**src/rtl/fetch_unit.sv**
```systemverilog
// fetch_unit: instruction-fetch stage of the 16-bit multicycle processor.
// It owns the program counter and runs a read handshake against instruction
// memory. Each fetched word is delivered with a one-cycle ir_w strobe for the
// downstream instruction register. Branches taken while a read is outstanding
// are held as pending and applied when that read completes. A sticky fault is
// raised when memory stays silent for TIMEOUT consecutive wait cycles.
module fetch_unit #(
    parameter logic [15:0] RESET_PC = 16'h0000,
    parameter int unsigned PC_STEP  = 2,
    parameter int unsigned TIMEOUT  = 15
) (
    input  logic        clk,
    input  logic        reset,
    input  logic        fetch_req,
    input  logic        branch_valid,
    input  logic [15:0] branch_target,
    output logic [15:0] mem_addr,
    output logic        mem_rd,
    input  logic [15:0] mem_rdata,
    input  logic        mem_ready,
    output logic [15:0] ir_data,
    output logic        ir_w,
    output logic [15:0] pc_fetched,
    output logic        busy,
    output logic        fault
);

    typedef enum logic [1:0] {
        ST_IDLE  = 2'd0,
        ST_WAIT  = 2'd1,
        ST_DONE  = 2'd2,
        ST_FAULT = 2'd3
    } state_t;

    localparam logic [15:0] PC_STEP_C  = 16'(PC_STEP);
    localparam logic [15:0] TIMEOUT_C  = 16'(TIMEOUT);
    localparam logic        TIMEOUT_EN = (TIMEOUT != 0);

    state_t      state_q, state_d;
    logic [15:0] pc_q, pc_d;
    logic [15:0] ir_data_q, ir_data_d;
    logic [15:0] pc_fetched_q, pc_fetched_d;
    logic        ir_w_q, ir_w_d;
    logic        mem_rd_q, mem_rd_d;
    logic        busy_q, busy_d;
    logic        fault_q, fault_d;
    logic [15:0] cnt_q, cnt_d;
    logic        pend_q, pend_d;
    logic [15:0] pend_tgt_q, pend_tgt_d;

    logic [15:0] tgt_s;
    logic [15:0] cnt_inc_s;

    // Halfword-align the branch target and precompute the next timeout count.
    always_comb begin
        tgt_s     = branch_target & 16'hFFFE;
        cnt_inc_s = cnt_q + 16'd1;
    end

    // Next-state and registered-output logic for the fetch FSM.
    always_comb begin
        state_d      = state_q;
        pc_d         = pc_q;
        ir_data_d    = ir_data_q;
        pc_fetched_d = pc_fetched_q;
        ir_w_d       = 1'b0;
        mem_rd_d     = 1'b0;
        busy_d       = 1'b0;
        fault_d      = fault_q;
        cnt_d        = cnt_q;
        pend_d       = pend_q;
        pend_tgt_d   = pend_tgt_q;

        case (state_q)
            ST_IDLE, ST_DONE: begin
                // A redirect lands in pc this edge, so a simultaneous fetch uses it.
                if (branch_valid) begin
                    pc_d = tgt_s;
                end else begin
                    pc_d = pc_q;
                end
                if (fetch_req) begin
                    state_d  = ST_WAIT;
                    mem_rd_d = 1'b1;
                    busy_d   = 1'b1;
                    cnt_d    = 16'd0;
                end else begin
                    state_d  = ST_IDLE;
                end
            end
            ST_WAIT: begin
                if (mem_ready) begin
                    state_d      = ST_DONE;
                    ir_data_d    = mem_rdata;
                    pc_fetched_d = pc_q;
                    ir_w_d       = 1'b1;
                    cnt_d        = 16'd0;
                    pend_d       = 1'b0;
                    // The newest redirect wins over an older pending one.
                    if (branch_valid) begin
                        pc_d = tgt_s;
                    end else if (pend_q) begin
                        pc_d = pend_tgt_q;
                    end else begin
                        pc_d = pc_q + PC_STEP_C;
                    end
                end else begin
                    // mem_addr must stay put during WAIT; park the redirect.
                    if (branch_valid) begin
                        pend_d     = 1'b1;
                        pend_tgt_d = tgt_s;
                    end else begin
                        pend_d     = pend_q;
                    end
                    if (TIMEOUT_EN && (cnt_inc_s == TIMEOUT_C)) begin
                        state_d = ST_FAULT;
                        fault_d = 1'b1;
                    end else begin
                        state_d  = ST_WAIT;
                        mem_rd_d = 1'b1;
                        busy_d   = 1'b1;
                        if (cnt_q != 16'hFFFF) begin
                            cnt_d = cnt_inc_s;
                        end else begin
                            cnt_d = cnt_q;
                        end
                    end
                end
            end
            ST_FAULT: begin
                // Terminal until reset; all requests are ignored.
                state_d = ST_FAULT;
                fault_d = 1'b1;
            end
            default: begin
                state_d = ST_IDLE;
            end
        endcase
    end

    // State and output registers with synchronous reset.
    always_ff @(posedge clk) begin
        if (reset) begin
            state_q      <= ST_IDLE;
            pc_q         <= RESET_PC;
            ir_data_q    <= 16'h0000;
            pc_fetched_q <= 16'h0000;
            ir_w_q       <= 1'b0;
            mem_rd_q     <= 1'b0;
            busy_q       <= 1'b0;
            fault_q      <= 1'b0;
            cnt_q        <= 16'd0;
            pend_q       <= 1'b0;
            pend_tgt_q   <= 16'h0000;
        end else begin
            state_q      <= state_d;
            pc_q         <= pc_d;
            ir_data_q    <= ir_data_d;
            pc_fetched_q <= pc_fetched_d;
            ir_w_q       <= ir_w_d;
            mem_rd_q     <= mem_rd_d;
            busy_q       <= busy_d;
            fault_q      <= fault_d;
            cnt_q        <= cnt_d;
            pend_q       <= pend_d;
            pend_tgt_q   <= pend_tgt_d;
        end
    end

    assign mem_addr   = pc_q;
    assign mem_rd     = mem_rd_q;
    assign ir_data    = ir_data_q;
    assign ir_w       = ir_w_q;
    assign pc_fetched = pc_fetched_q;
    assign busy       = busy_q;
    assign fault      = fault_q;

endmodule
```
**config.mk**
```make
export PLATFORM = asap7
export DESIGN_NAME = fetch_unit
export DESIGN_NICKNAME = d
export VERILOG_FILES = /design/src/rtl/fetch_unit.sv
export SDC_FILE = /design/constraint.sdc
export NUM_CORES = 1
export LEC_CHECK = 0
export ABC_AREA = 1
export BUFFER_PORTS_ARGS = -buffer_cell BUFx2_ASAP7_75t_R
export CAP_MARGIN = 10
export CORE_MARGIN = 1
export CORE_UTILIZATION = 55
export CORNER = WC
export CTS_BUF_LIST = BUFx16f_ASAP7_75t_R
export DETAILED_ROUTE_END_ITERATION = 8
export PLACE_DENSITY = 0.83
export SLEW_MARGIN = 25
export SYNTH_ARGS = -nofsm -noshare
export SYNTH_HDL_FRONTEND = slang
export SYNTH_SLANG_ARGS = --single-unit
```
**constraint.sdc**
```tcl
# times in ps, capacitances in fF
create_clock -name clk -period 1190 [get_ports clk]
set_input_delay 0 -clock clk [delete_from_list [all_inputs] [get_ports clk]]
set_output_delay 0 -clock clk [all_outputs]
set_load 5 [all_outputs]
```
Word-level counts from Yosys, hierarchy flattened
Index checks and enable logic that the tools add are counted.

word-level totals
  register bits = 85
  bits of input ports = 37
  logic and storage cells = 62

operators by class
  add/subtract/negate cells = 2
  equality and inequality tests = 12
  multiplexer cells = 24
  bitwise operators = 2
  reduce and logical (&&, ||, !) cells = 12

operators by type and width
  operator                                                           number
  16-bit 2-to-1 mux                                                  8
  16-bit case mux with 2 select lines                                2
  16-bit by 1-bit adder with 16-bit output (second input constant)   1
  16-bit by 2-bit adder with 16-bit output (second input constant)   1
  16-bit by 4-bit == test with 1-bit output (second input constant)  1
  16-bit inequality test (second input constant)                     1
  2-bit inequality test (second input constant)                      5
  1-bit 2-to-1 mux                                                   9
  3-bit AND reduction                                                3
  3-bit inequality test (second input constant)                      2
  2-bit case mux with 3 select lines                                 1
  2-bit nonzero test                                                 3
  2-bit == test (second input constant)                              2
  2-bit 2-to-1 mux                                                   2
  1-bit case mux with 2 select lines                                 2
  2-bit AND reduction                                                2
  4-bit AND reduction                                                1
  2-bit OR reduction                                                 2
  2-bit by 1-bit == test with 1-bit output (second input constant)   1
  2-bit zero test                                                    1
  1-bit NOT                                                          2

Logic depth before layout (Yosys ltp)
Gate-level depths: netlist of run 1.

  word-level depth = 5
  mapped depth = 12

Worst setup path before layout of run 1
OpenSTA, ideal clock, no wires.

  kind = flip-flop to flip-flop
  start = reg cnt_q[1]
  end = reg cnt_q[11]
  library setup time = 29.9 ps
  arrival = 454.6 ps
  slack = 705.6 ps
  stages on the path, launching flop included = 12
  path buffers = 1
  cell sequence = DFFHQNx1 NOR2x2 NAND2x2 NOR2x2 NAND2x2 OAI21x1 NAND2x1 NAND3x2 NOR3x2 BUFx12f OAI21x1 AOI21x1

on the way
  cells in the longest elaborated chain, start to end = 5
  elaborated cells on any way between the ends = 10

RTL lines
  item                                                                              line  text
  start, declared                                                                   47    logic [15:0] cnt_q, cnt_d;
  start signal, assigned                                                            164   cnt_q <= cnt_d;
  branches (longest 5 deep; another with 16-bit by 1-bit adder with 16-bit output)  -

Parallel ways; which one is timed is not known. The select of a mux whose other input is x is not followed.
A chain may end at the register's enable or synchronous reset.

Worst setup path in the final report of run 1
  start = reg state_q[0]
  end = reg pc_q[6] (netlist: mem_addr[6])

on the way
  cells in the longest elaborated chain, start to end = 4
  elaborated cells on any way between the ends = 9

RTL lines
  item                                                                          line  text
  start, declared                                                               39    state_t state_q, state_d;
  start signal, assigned                                                        156   state_q <= state_d;
  2-bit == test / 2-bit zero test (equally long branches)                       74    case (state_q)
  2-bit OR reduction                                                            74
  2-bit inequality test (no line) / 2-bit nonzero test (equally long branches)  -
  3-bit AND reduction (no line)                                                 -
  end signal, assigned                                                          157   pc_q <= pc_d;
  end, declared                                                                 40    logic [15:0] pc_q, pc_d;

Several ways; a longest one is shown, not always the timed one.

==> summary.txt, run 1 <==
Clock network
  – Num CTS Buffers: 9
  – Clock sink total: 83
  – Clk root buf: BUFx16f
  – CTS tree: built
  – Clock Tree Buf Depth: 2
  – Reg clk slew, reported paths: 17 ps
  – Post-CTS setup buffer count: 0
  – Worst-Skew Late Latency: between 60 and 70 ps
  – CTS HTree Levels: 3

Detailed routing
  – Drt pass-1 iters: 4
  – M4 wire length: 179 um
  – Total Wirelength: 1.33 mm
  – DR WL M3: roughly 600 um
  – Drt initial violations: 85
  – Vias per cell: 6.74
  – Vias: 4939
  – Antenna-violating nets left: 0
  – Drt wl/cell: 1.81 um
  – M2 WL: 510 um
  – DRC: 0

Cells and area
  – Most common cell after layout, fill and taps aside: BUFx2
  – Area of the multi-input gates: 33.8 um^2
  – # fillers: 551
  – Final net count: 685
  – Layout cell share with drive strength beyond 1: 0.338
  – Synth-to-Final Area Change: 20.0%
  – ANT cells: 0
  – Most frequent cells in the layout: BUFx2, INVx1, DFFHQNx1, NAND2x1, AO22x1
  – Reg area: 24.2 um^2

Power
  – Tot Pwr: 181 uW
  – Clock power share: 0.449
  – Sequential share of power: 0.395
  – Logic pwr share: 0.155
  – Max VDD drop: 2.20 mV
  – Sw frac: 0.262
  – Cell-internal power: approximately 130 uW
  – LEAKAGE: 0.973 uW
  – Sw power: ~48 uW
  – Cell area power density: around 2300 nW/um^2

Critical path
  – Startpoint type of the worst setup path: flip-flop
  – Req. time, crit path: 1228 ps
  – Arr. time, crit path: roughly 620 ps
  – Endpoint class of the critical path: flip-flop
  – Maximum fanout along the worst path: 17
  – CP Class: reg -> reg
  – R2R cell count: 6
  – Worst reg2reg setup slack: about 600 ps

Timing
  – Post-Route Setup TNS: 0 ps
  – Least-Margin Pin Slew: between 200 and 250 ps
  – Fin. max-slew vios: 0
  – Final Hold Fails: 0
  – Fmax: 1720 MHz
  – Final Cycle Share: 0.490
  – Final setup fails: 0
  – Worst clock skew: 4.85 ps
  – Min Tclk post-route: ~600 ps
  – Worst rel slew slack: 0.296
  – RSZ-0062 raised after global routing: false

Die
  – I/O pin total: 89
  – Core area: 118 um^2
  – Die H: 13.0 um
  – Row count: 40
  – Die Span X: about 13 um
  – Die area: about 170 um^2
  – Initial Util: 0.563

Global route
  – Gr ovfl total: 0
  – Vias in the first global route: between 4000 and 5000
  – Largest net degree at the start of global routing: 22
  – GR Util All Layers: 0.0987
  – First-pass GRT wire length: 2.18 mm

Logic synthesis
  – Post-synth ARST share: 0
  – Cell variety after synth: 31
  – Syn Std Cell Area: ~67 um^2
  – Synth Flop Type: DFFHQNx1
  – Synth area leaders: DFFHQNx1, INVx1, AO22x1
  – Mean Syn Cell Area: 0.121 um^2
  – Synth top area share: 0.363
  – Seq/Total Area, Yosys: 0.363
  – Synth warn: 1
  – Syn Inst Count: 549
  – Area leader, netlist: DFFHQNx1
  – Post-synthesis register bit count: 83

Placed design
  – Dpl hpwl: 958 um
  – Placer Congestion: roughly 0.56
  – Port Buffer Count: 85

Worst hold path
  – Hold crit path type: in -> reg
  – Hold path depth: 4

Status
  – Outcome: finished, final reports clean

Job
  – Max-cap viol count: 0
==> state kept, by name, indices dropped and copies added (netlist names) <==
name	count
fault	1
ir_w	1
cnt_q	16
state_q	2
ir_data	16
busy	1
mem_addr	15
pc_fetched	15
pend_tgt_q	15
pend_q	1
==> synth_stat cells, types with 6 or more instances <==
cell,count
NAND2x1,42
INVx1,111
BUFx2,41
NOR2x1,25
OAI21x1,25
OA211x2,16
XOR2x2,7
NAND3x1,7
OR3x1,13
AOI21x1,34
AND3x1,13
AND2x2,6
NOR2x2,8
AO22x1,35
OA21x2,27
AO21x1,34
DFFHQNx1,83
==> critical path, cell delays in order (launching register included) <==
cell and delay (ps):
DFFHQNx1 109, INVx1 51, AND3x1 60, AO21x1 121
INVx1 128, AO21x1 64, AOI21x1 20
==> through the flow <==
| stage | hold slack [ps] | area (um^2) | setup slack (ps) | cells | utilization |
|---|---|---|---|---|---|
| 5_1_grt | 2.99 | 80.0 | 584 | 733 | 0.676 |
| 3_3_place_gp | 38.4 | 71.9 | 624 | 674 | 0.607 |
| 3_5_place_dp | 37.8 | 72.6 | 611 | 680 | 0.613 |
| 2_1_floorplan | 12.1 | 66.7 | 706 | 550 | - |
| 6_report | 1.99 | 80.0 | 607 | 733 | 0.676 |
| 4_1_cts | 0.0873 | 80.0 | 609 | 733 | 0.676 |
==> repair_timing <==
item                       in CTS  in global routing
hold buffers                   37                  0
hold endpoints to repair       22                  0
resized for setup               0                  0
setup endpoints to repair       0                  0
==> area by class of cell <==
cell class | instances | area share
well taps | 80 | 0.0292
clock inverters | 5 | 0.0148
clock buffers | 11 | 0.0441
flip-flops and latches | 83 | 0.302
inverters | 113 | 0.0621
tie cells | 2 | 0.00109
repair buffers | 131 | 0.123
multi-input cells | 308 | 0.423
==> path summary, 6_finish.rpt <==
check                    start             to
min          branch_target[11]   mem_addr[11]
max reg2reg         state_q[0]    mem_addr[6]
min reg2reg      pc_fetched[5]  pc_fetched[5]
max                 state_q[0]    mem_addr[6]
==> cells by family (layout without fill, tap and decap cells) <==
kind of cell | after synthesis | in the layout | synth area share
buffers and inverters | 157 | 260 | 0.129
AO/OA/AOI/OAI | 175 | 175 | 0.295
AND/OR/NAND/NOR | 126 | 126 | 0.196
XOR/XNOR | 7 | 7 | 0.0168
flip-flops | 83 | 83 | 0.363
other | 1 | 2 | 0.000656
==> layer usage <==
layer | GRT usage | share of wire | vias to the layer above
M3 | 0.188 | 0.45 | 337
M2 | 0.238 | 0.38 | 2601
M4 | 0.0304 | 0.13 | 40
M7 | 0 | 0 | -
M5 | 0.0272 | 0.026 | 0
M6 | 0 | 0 | 0
M1 | - | - | 1961
==> power groups by stage <==
stage | logic, uW | clock network (uW) | registers (uW)
6_report | 28.2 | 81.5 | 71.7
5_1_grt | 29.5 | 84.6 | 71.8
4_1_cts | 28.1 | 82.4 | 71.7
3_5_place_dp | 26.4 | 0 | 73.4
3_3_place_gp | 25.6 | 0 | 73.4
2_1_floorplan | 21.6 | 0 | 73.0
(Power assumes the default switching activity.)
==> inputs of run 2 (changes only) <==
--- a/config.mk
+++ b/config.mk
@@ -9,11 +9,11 @@
 export BUFFER_PORTS_ARGS = -buffer_cell BUFx2_ASAP7_75t_R
 export CAP_MARGIN = 10
 export CORE_MARGIN = 1
-export CORE_UTILIZATION = 55
+export CORE_UTILIZATION = 52
 export CORNER = WC
 export CTS_BUF_LIST = BUFx16f_ASAP7_75t_R
 export DETAILED_ROUTE_END_ITERATION = 8
-export PLACE_DENSITY = 0.83
+export PLACE_DENSITY = 0.82
 export SLEW_MARGIN = 25
 export SYNTH_ARGS = -nofsm -noshare
 export SYNTH_HDL_FRONTEND = slang
==> constraint.sdc (replaced) <==
# times in ps, capacitances in fF
create_clock -name clk -period 475 [get_ports clk]
set_input_delay 0 -clock clk [delete_from_list [all_inputs] [get_ports clk]]
set_output_delay 0 -clock clk [all_outputs]
set_load 5 [all_outputs]
==> run 2 against run 1 <==
Effect of this change:
- the flow now finishes with violations (setup timing)
- register-to-register slack got worse by 620 ps
- core utilization fell by 2.2 points
- global-route usage fell by 0.36 points
- largest power group is now sequential cells
==> summary.txt, run 2 (synthesized netlist as in run 1, its figures left out) <==
Cells and area
  – Most common cell after layout, fill and taps aside: BUFx2
  – Synth-to-Final Area Change: 22.6%
  – ANT cells: 0
  – Area of the multi-input gates: 34.0 um^2
  – Layout cell share with drive strength beyond 1: 0.377
  – # fillers: 559
  – Cell area after layout: 81.7 um^2
  – Most frequent cells in the layout: BUFx2, INVx1, DFFHQNx1, NAND2x1, AO22x1
  – Reg area: 24.2 um^2
  – Final net count: 722

Worst hold path
  – Hold crit path type: in -> reg

Timing
  – RSZ-0062 raised after global routing: true
  – Worst clock skew: between 5 and 6 ps
  – Fmax: 2040 MHz
  – Least-Margin Pin Slew: 179 ps
  – Worst rel slew slack: 0.441
  – Final setup fails: 16
  – Min Tclk post-route: 491 ps
  – Final Hold Fails: 0
  – Fin. max-slew vios: 0
  – Final Cycle Share: 1.03
  – Fin worst setup slack: -15.7 ps

Critical path
  – Max stage delay cell, worst path: DFFHQNx1
  – Critical-path cell list: NOR2x1 -> NAND2x1 -> NOR2x2 -> NAND2x2 -> NAND2x2 -> OAI21x1 -> NOR2x2 -> NAND2x2 -> NOR2x1 -> AOI21x1 -> NAND2x1 -> AOI21x1
  – Req. time, crit path: 513 ps
  – Arr. time, crit path: 528 ps
  – CP Class: reg -> reg
  – Maximum fanout along the worst path: 4
  – Endpoint class of the critical path: flip-flop
  – Max stage delay on crit path: about 100 ps
  – Crit-path most repeated cell: NAND2x2
  – Startpoint type of the worst setup path: flip-flop

Die
  – Die Span X: 13.3 um
  – Die H: 13.3 um
  – Core area: 125 um^2
  – Row count: 41
  – Die area: between 150 and 200 um^2
  – Initial Util: 0.534
  – I/O pin total: 89

Power
  – Cell area power density: approximately 5200 nW/um^2
  – Max VDD drop: 4.21 mV
  – Logic pwr share: 0.167
  – Sw frac: 0.268
  – Sw power: 114 uW
  – Sequential share of power: 0.421
  – Cell-internal power: 310 uW
  – LEAKAGE: 1.04 uW
  – Tot Pwr: roughly 430 uW
  – Clock power share: 0.413

Clock network
  – Clock sink total: 83
  – Reg clk slew, reported paths: 17 ps
  – CTS tree: built
  – Clk root buf: BUFx16f
  – CTS HTree Levels: 3
  – Worst-Skew Late Latency: 67 ps
  – Num CTS Buffers: 9
  – Clock Tree Buf Depth: 2

Job
  – Max-cap viol count: 0

Detailed routing
  – M4 wire length: 182 um
  – Total Wirelength: 1.40 mm
  – DRC: 0
  – M2 WL: ~540 um
  – Antenna-violating nets left: 0
  – Vias per cell: approximately 6.6
  – Drt wl/cell: 1.81 um
  – Drt initial violations: 112
  – Drt pass-1 iters: 4
  – Vias: 5106
  – DR WL M3: approximately 650 um

Global route
  – GR Util All Layers: 0.0951
  – Vias in the first global route: 4689
  – First-pass GRT wire length: 2.23 mm
  – Largest net degree at the start of global routing: 33
  – Gr ovfl total: 0

Placed design
  – Dpl hpwl: 985 um
  – Port Buffer Count: 85
  – Placer Congestion: 0.575
  – Area of placed instances: 74.2 um^2

Status
  – Outcome: complete, but fails checks
  – Failing checks: setup timing
## run 2: power groups by stage
stage	Clock [uW]	Sequential (uW)	Combinational (uW)
after CTS	176	179	70.4
after global placement	0	183	65.3
after detailed placement	0	183	66.1
after global routing	182	179	74.0
final	175	179	70.8
after floorplan	0	183	53.2
## run 2: final timing paths
check	start	cells after the start	end	slack, ps
min	branch_target[10]	4	mem_addr[10]	0.8
min reg2reg	pc_fetched[5]	2	pc_fetched[5]	97
max	cnt_q[5]	12	cnt_q[1]	-16
max reg2reg	cnt_q[5]	12	cnt_q[1]	-16
## run 2: critical path, delay by kind of cell, from the launching register on
kind,cells,cell delay (ps)
AOI/OAI and AO/OA,3,84
DFF,1,97
and+or+nand+nor,9,279
## run 2: layer usage
metal  vias to the layer above  part of all wire  global-route usage
M4                          36              0.13              0.0351
M7                           -                 0                   0
M2                        2695              0.38               0.230
M5                           0             0.023              0.0216
M3                         339              0.46               0.180
M6                           0                 0                   0
M1                        2036                 -                   -
## run 2: what timing repair did
item / in CTS / in global routing
hold buffers: 36 / 0
endpoints found under the setup margin: 17 / 20
endpoints found under the hold margin: 28 / 0
pin swaps: 5 / 22
gates resized for setup: 0 / 6
setup buffers: 5 / 7
cloned: 0 / 1
## run 2: through the flow
stage / worst slack, ps / utilization / instances / hold WS, ps / setup TNS (ps)
final: -15.7 / 0.654 / 772 / 0.810 / -108
after global routing: -36.1 / 0.654 / 772 / 3.11 / -491
after CTS: -10.3 / 0.647 / 764 / 1.35 / -32.9
after detailed placement: -21.7 / 0.594 / 707 / 38.3 / -285
after global placement: -16.2 / 0.594 / 707 / 38.5 / -179
after floorplan: -9.38 / - / 550 / 12.1 / -81.9
## run 2: final cells by class
class / count / area share
multi-input combinational: 308 / 0.416
sequential: 83 / 0.296
timing repair buffer: 168 / 0.155
inverter: 113 / 0.0610
clock buffer: 9 / 0.0353
tap: 82 / 0.0293
clock inverter: 7 / 0.00678
tie: 2 / 0.00107
==> inputs of run 3 (changes only) <==
--- a/config.mk
+++ b/config.mk
@@ -9,11 +9,11 @@
 export BUFFER_PORTS_ARGS = -buffer_cell BUFx2_ASAP7_75t_R
 export CAP_MARGIN = 10
 export CORE_MARGIN = 1
-export CORE_UTILIZATION = 52
+export CORE_UTILIZATION = 55
 export CORNER = WC
 export CTS_BUF_LIST = BUFx16f_ASAP7_75t_R
 export DETAILED_ROUTE_END_ITERATION = 8
-export PLACE_DENSITY = 0.82
+export PLACE_DENSITY = 0.83
 export SLEW_MARGIN = 25
 export SYNTH_ARGS = -nofsm -noshare
 export SYNTH_HDL_FRONTEND = slang
==> constraint.sdc (replaced) <==
# times in ps, capacitances in fF
create_clock -name clk -period 550 [get_ports clk]
set_input_delay 0 -clock clk [delete_from_list [all_inputs] [get_ports clk]]
set_output_delay 0 -clock clk [all_outputs]
set_load 5 [all_outputs]
==> run 3 against run 2 <==
Effect of this change:
- the flow finishes with violations (hold timing)
- cell count fell by 4.4%
- largest cell class unchanged
- clock skew grew 0.92 ps
- worst hold slack lost 0.96 ps
- sequential share of layout area is 0.71 points higher
- non-clock buffer count down 32
==> summary.txt, run 3 (synthesized netlist as in run 1, its figures left out) <==
Die
  – I/O pin total: 89
  – Row count: 40
  – Die area: 169 um^2
  – Die H: 13.0 um
  – Initial Util: 0.563
  – Die Span X: about 13 um
  – Core area: 118 um^2

Power
  – LEAKAGE: 0.972 uW
  – Cell area power density: ~4800 nW/um^2
  – Max VDD drop: 3.35 mV

Global route
  – Gr ovfl total: 0
  – First-pass GRT wire length: 2.18 mm
  – GR Util All Layers: 0.0997
  – Vias in the first global route: 4559
  – Largest net degree at the start of global routing: 28

Detailed routing
  – Total Wirelength: around 1.4 mm
  – Drt pass-1 iters: 4
  – DRC: 0
  – Antenna-violating nets left: 0
  – M2 WL: 527 um
  – M4 wire length: 177 um
  – Drt initial violations: between 80 and 90
  – Drt wl/cell: between 1.5 and 2 um
  – Vias per cell: ~6.7
  – DR WL M3: 613 um
  – Vias: 4957

Clock network
  – CTS HTree Levels: 3
  – CTS tree: built
  – Clock sink total: 83
  – Clock Tree Buf Depth: 2
  – Post-CTS setup buffer count: 0
  – Reg clk slew, reported paths: between 15 and 20 ps
  – Clk root buf: BUFx16f
  – Num CTS Buffers: 9
  – Worst-Skew Late Latency: 68 ps
  – Hold buffer count at cts: 38
  – Number of gates resized after CTS: 0

Timing
  – Post-Route Setup TNS: 0 ps
  – Final setup fails: 0
  – RSZ-0062 raised after global routing: false
  – Worst clock skew: 6.14 ps
  – Hold Slack: -0.150 ps
  – Final Cycle Share: 0.951
  – Least-Margin Pin Slew: 189 ps
  – Fin. max-slew vios: 0
  – Final Hold Fails: 1
  – Fmax: 1910 MHz
  – Min Tclk post-route: 523 ps
  – Worst rel slew slack: 0.410

Cells and area
  – # fillers: ~550
  – Layout cell share with drive strength beyond 1: 0.343
  – Fin cells: 738
  – Final net count: a little under 700
  – Most frequent cells in the layout: BUFx2, INVx1, DFFHQNx1, NAND2x1, AO22x1
  – Area of the multi-input gates: 33.8 um^2
  – Synth-to-Final Area Change: 19.7%
  – ANT cells: 0
  – Reg area: ~24 um^2
  – Most common cell after layout, fill and taps aside: BUFx2

Placed design
  – Port Buffer Count: 85
  – Dpl hpwl: 945 um
  – Placed insts: 684
  – Placer Congestion: 0.552

Critical path
  – CP Class: reg -> reg
  – Endpoint class of the critical path: flip-flop
  – Startpoint type of the worst setup path: flip-flop
  – Arr. time, crit path: ~560 ps
  – Req. time, crit path: ~590 ps
  – Maximum fanout along the worst path: 17

Status
  – Failing checks: hold timing
  – Outcome: complete, but fails checks

Worst hold path
  – Hold crit path type: in -> reg

Job
  – Max-cap viol count: 0
run 3: path summary, 6_finish.rpt:
check	to	slack, ps	depth (start not counted)	from
max	cnt_q[1]	27	8	cnt_q[3]
min	mem_addr[10]	-0.1	4	branch_target[10]
max reg2reg	cnt_q[1]	27	8	cnt_q[3]
min reg2reg	pc_fetched[4]	98	2	pc_fetched[4]
run 3: stage by stage:
stage | cell area [um^2] | util | total power (uW) | worst slack (ps) | hold WS, ps
3_5_place_dp | 72.8 | 0.615 | 215 | 31.5 | 37.9
5_1_grt | 79.8 | 0.674 | 391 | 0.551 | 1.85
4_1_cts | 79.8 | 0.674 | 384 | 27.0 | 0.454
6_report | 79.8 | 0.674 | 383 | 27.0 | -0.150
3_3_place_gp | 72.3 | 0.611 | 214 | 40.2 | 38.6
2_1_floorplan | 66.7 | - | 204 | 65.6 | 12.1
run 3: layout make-up:
| class | count | share of cell area |
|---|---|---|
| clock buffer | 10 | 0.0402 |
| clock inverter | 6 | 0.0133 |
| inverter | 113 | 0.0623 |
| multi-input combinational | 308 | 0.424 |
| sequential | 83 | 0.303 |
| tap | 80 | 0.0292 |
| tie | 2 | 0.00110 |
| timing repair buffer | 136 | 0.127 |
run 3: report_power, final:
part	switching (uW)	total, uW	internal [uW]
logic	35.7	61.2	24.8
clock network	64.1	168	103
registers	3.63	154	151
total	103	383	279
run 3: critical path: stages (launching register included):
cell	delay, ps
DFFHQNx1	107
NOR2x2	48
NAND3x2	55
NOR3x1	48
XOR2x2	71
NAND3x2	24
NOR3x2	78
OAI21x1	35
AOI21x1	21
run 3: layer usage:
| metal | track usage | part of all wire |
|---|---|---|
| M2 | 0.243 | 0.39 |
| M3 | 0.189 | 0.45 |
| M4 | 0.0258 | 0.13 |
| M5 | 0.0306 | 0.025 |
| M6 | 0 | 0 |
| M7 | 0 | 0 |
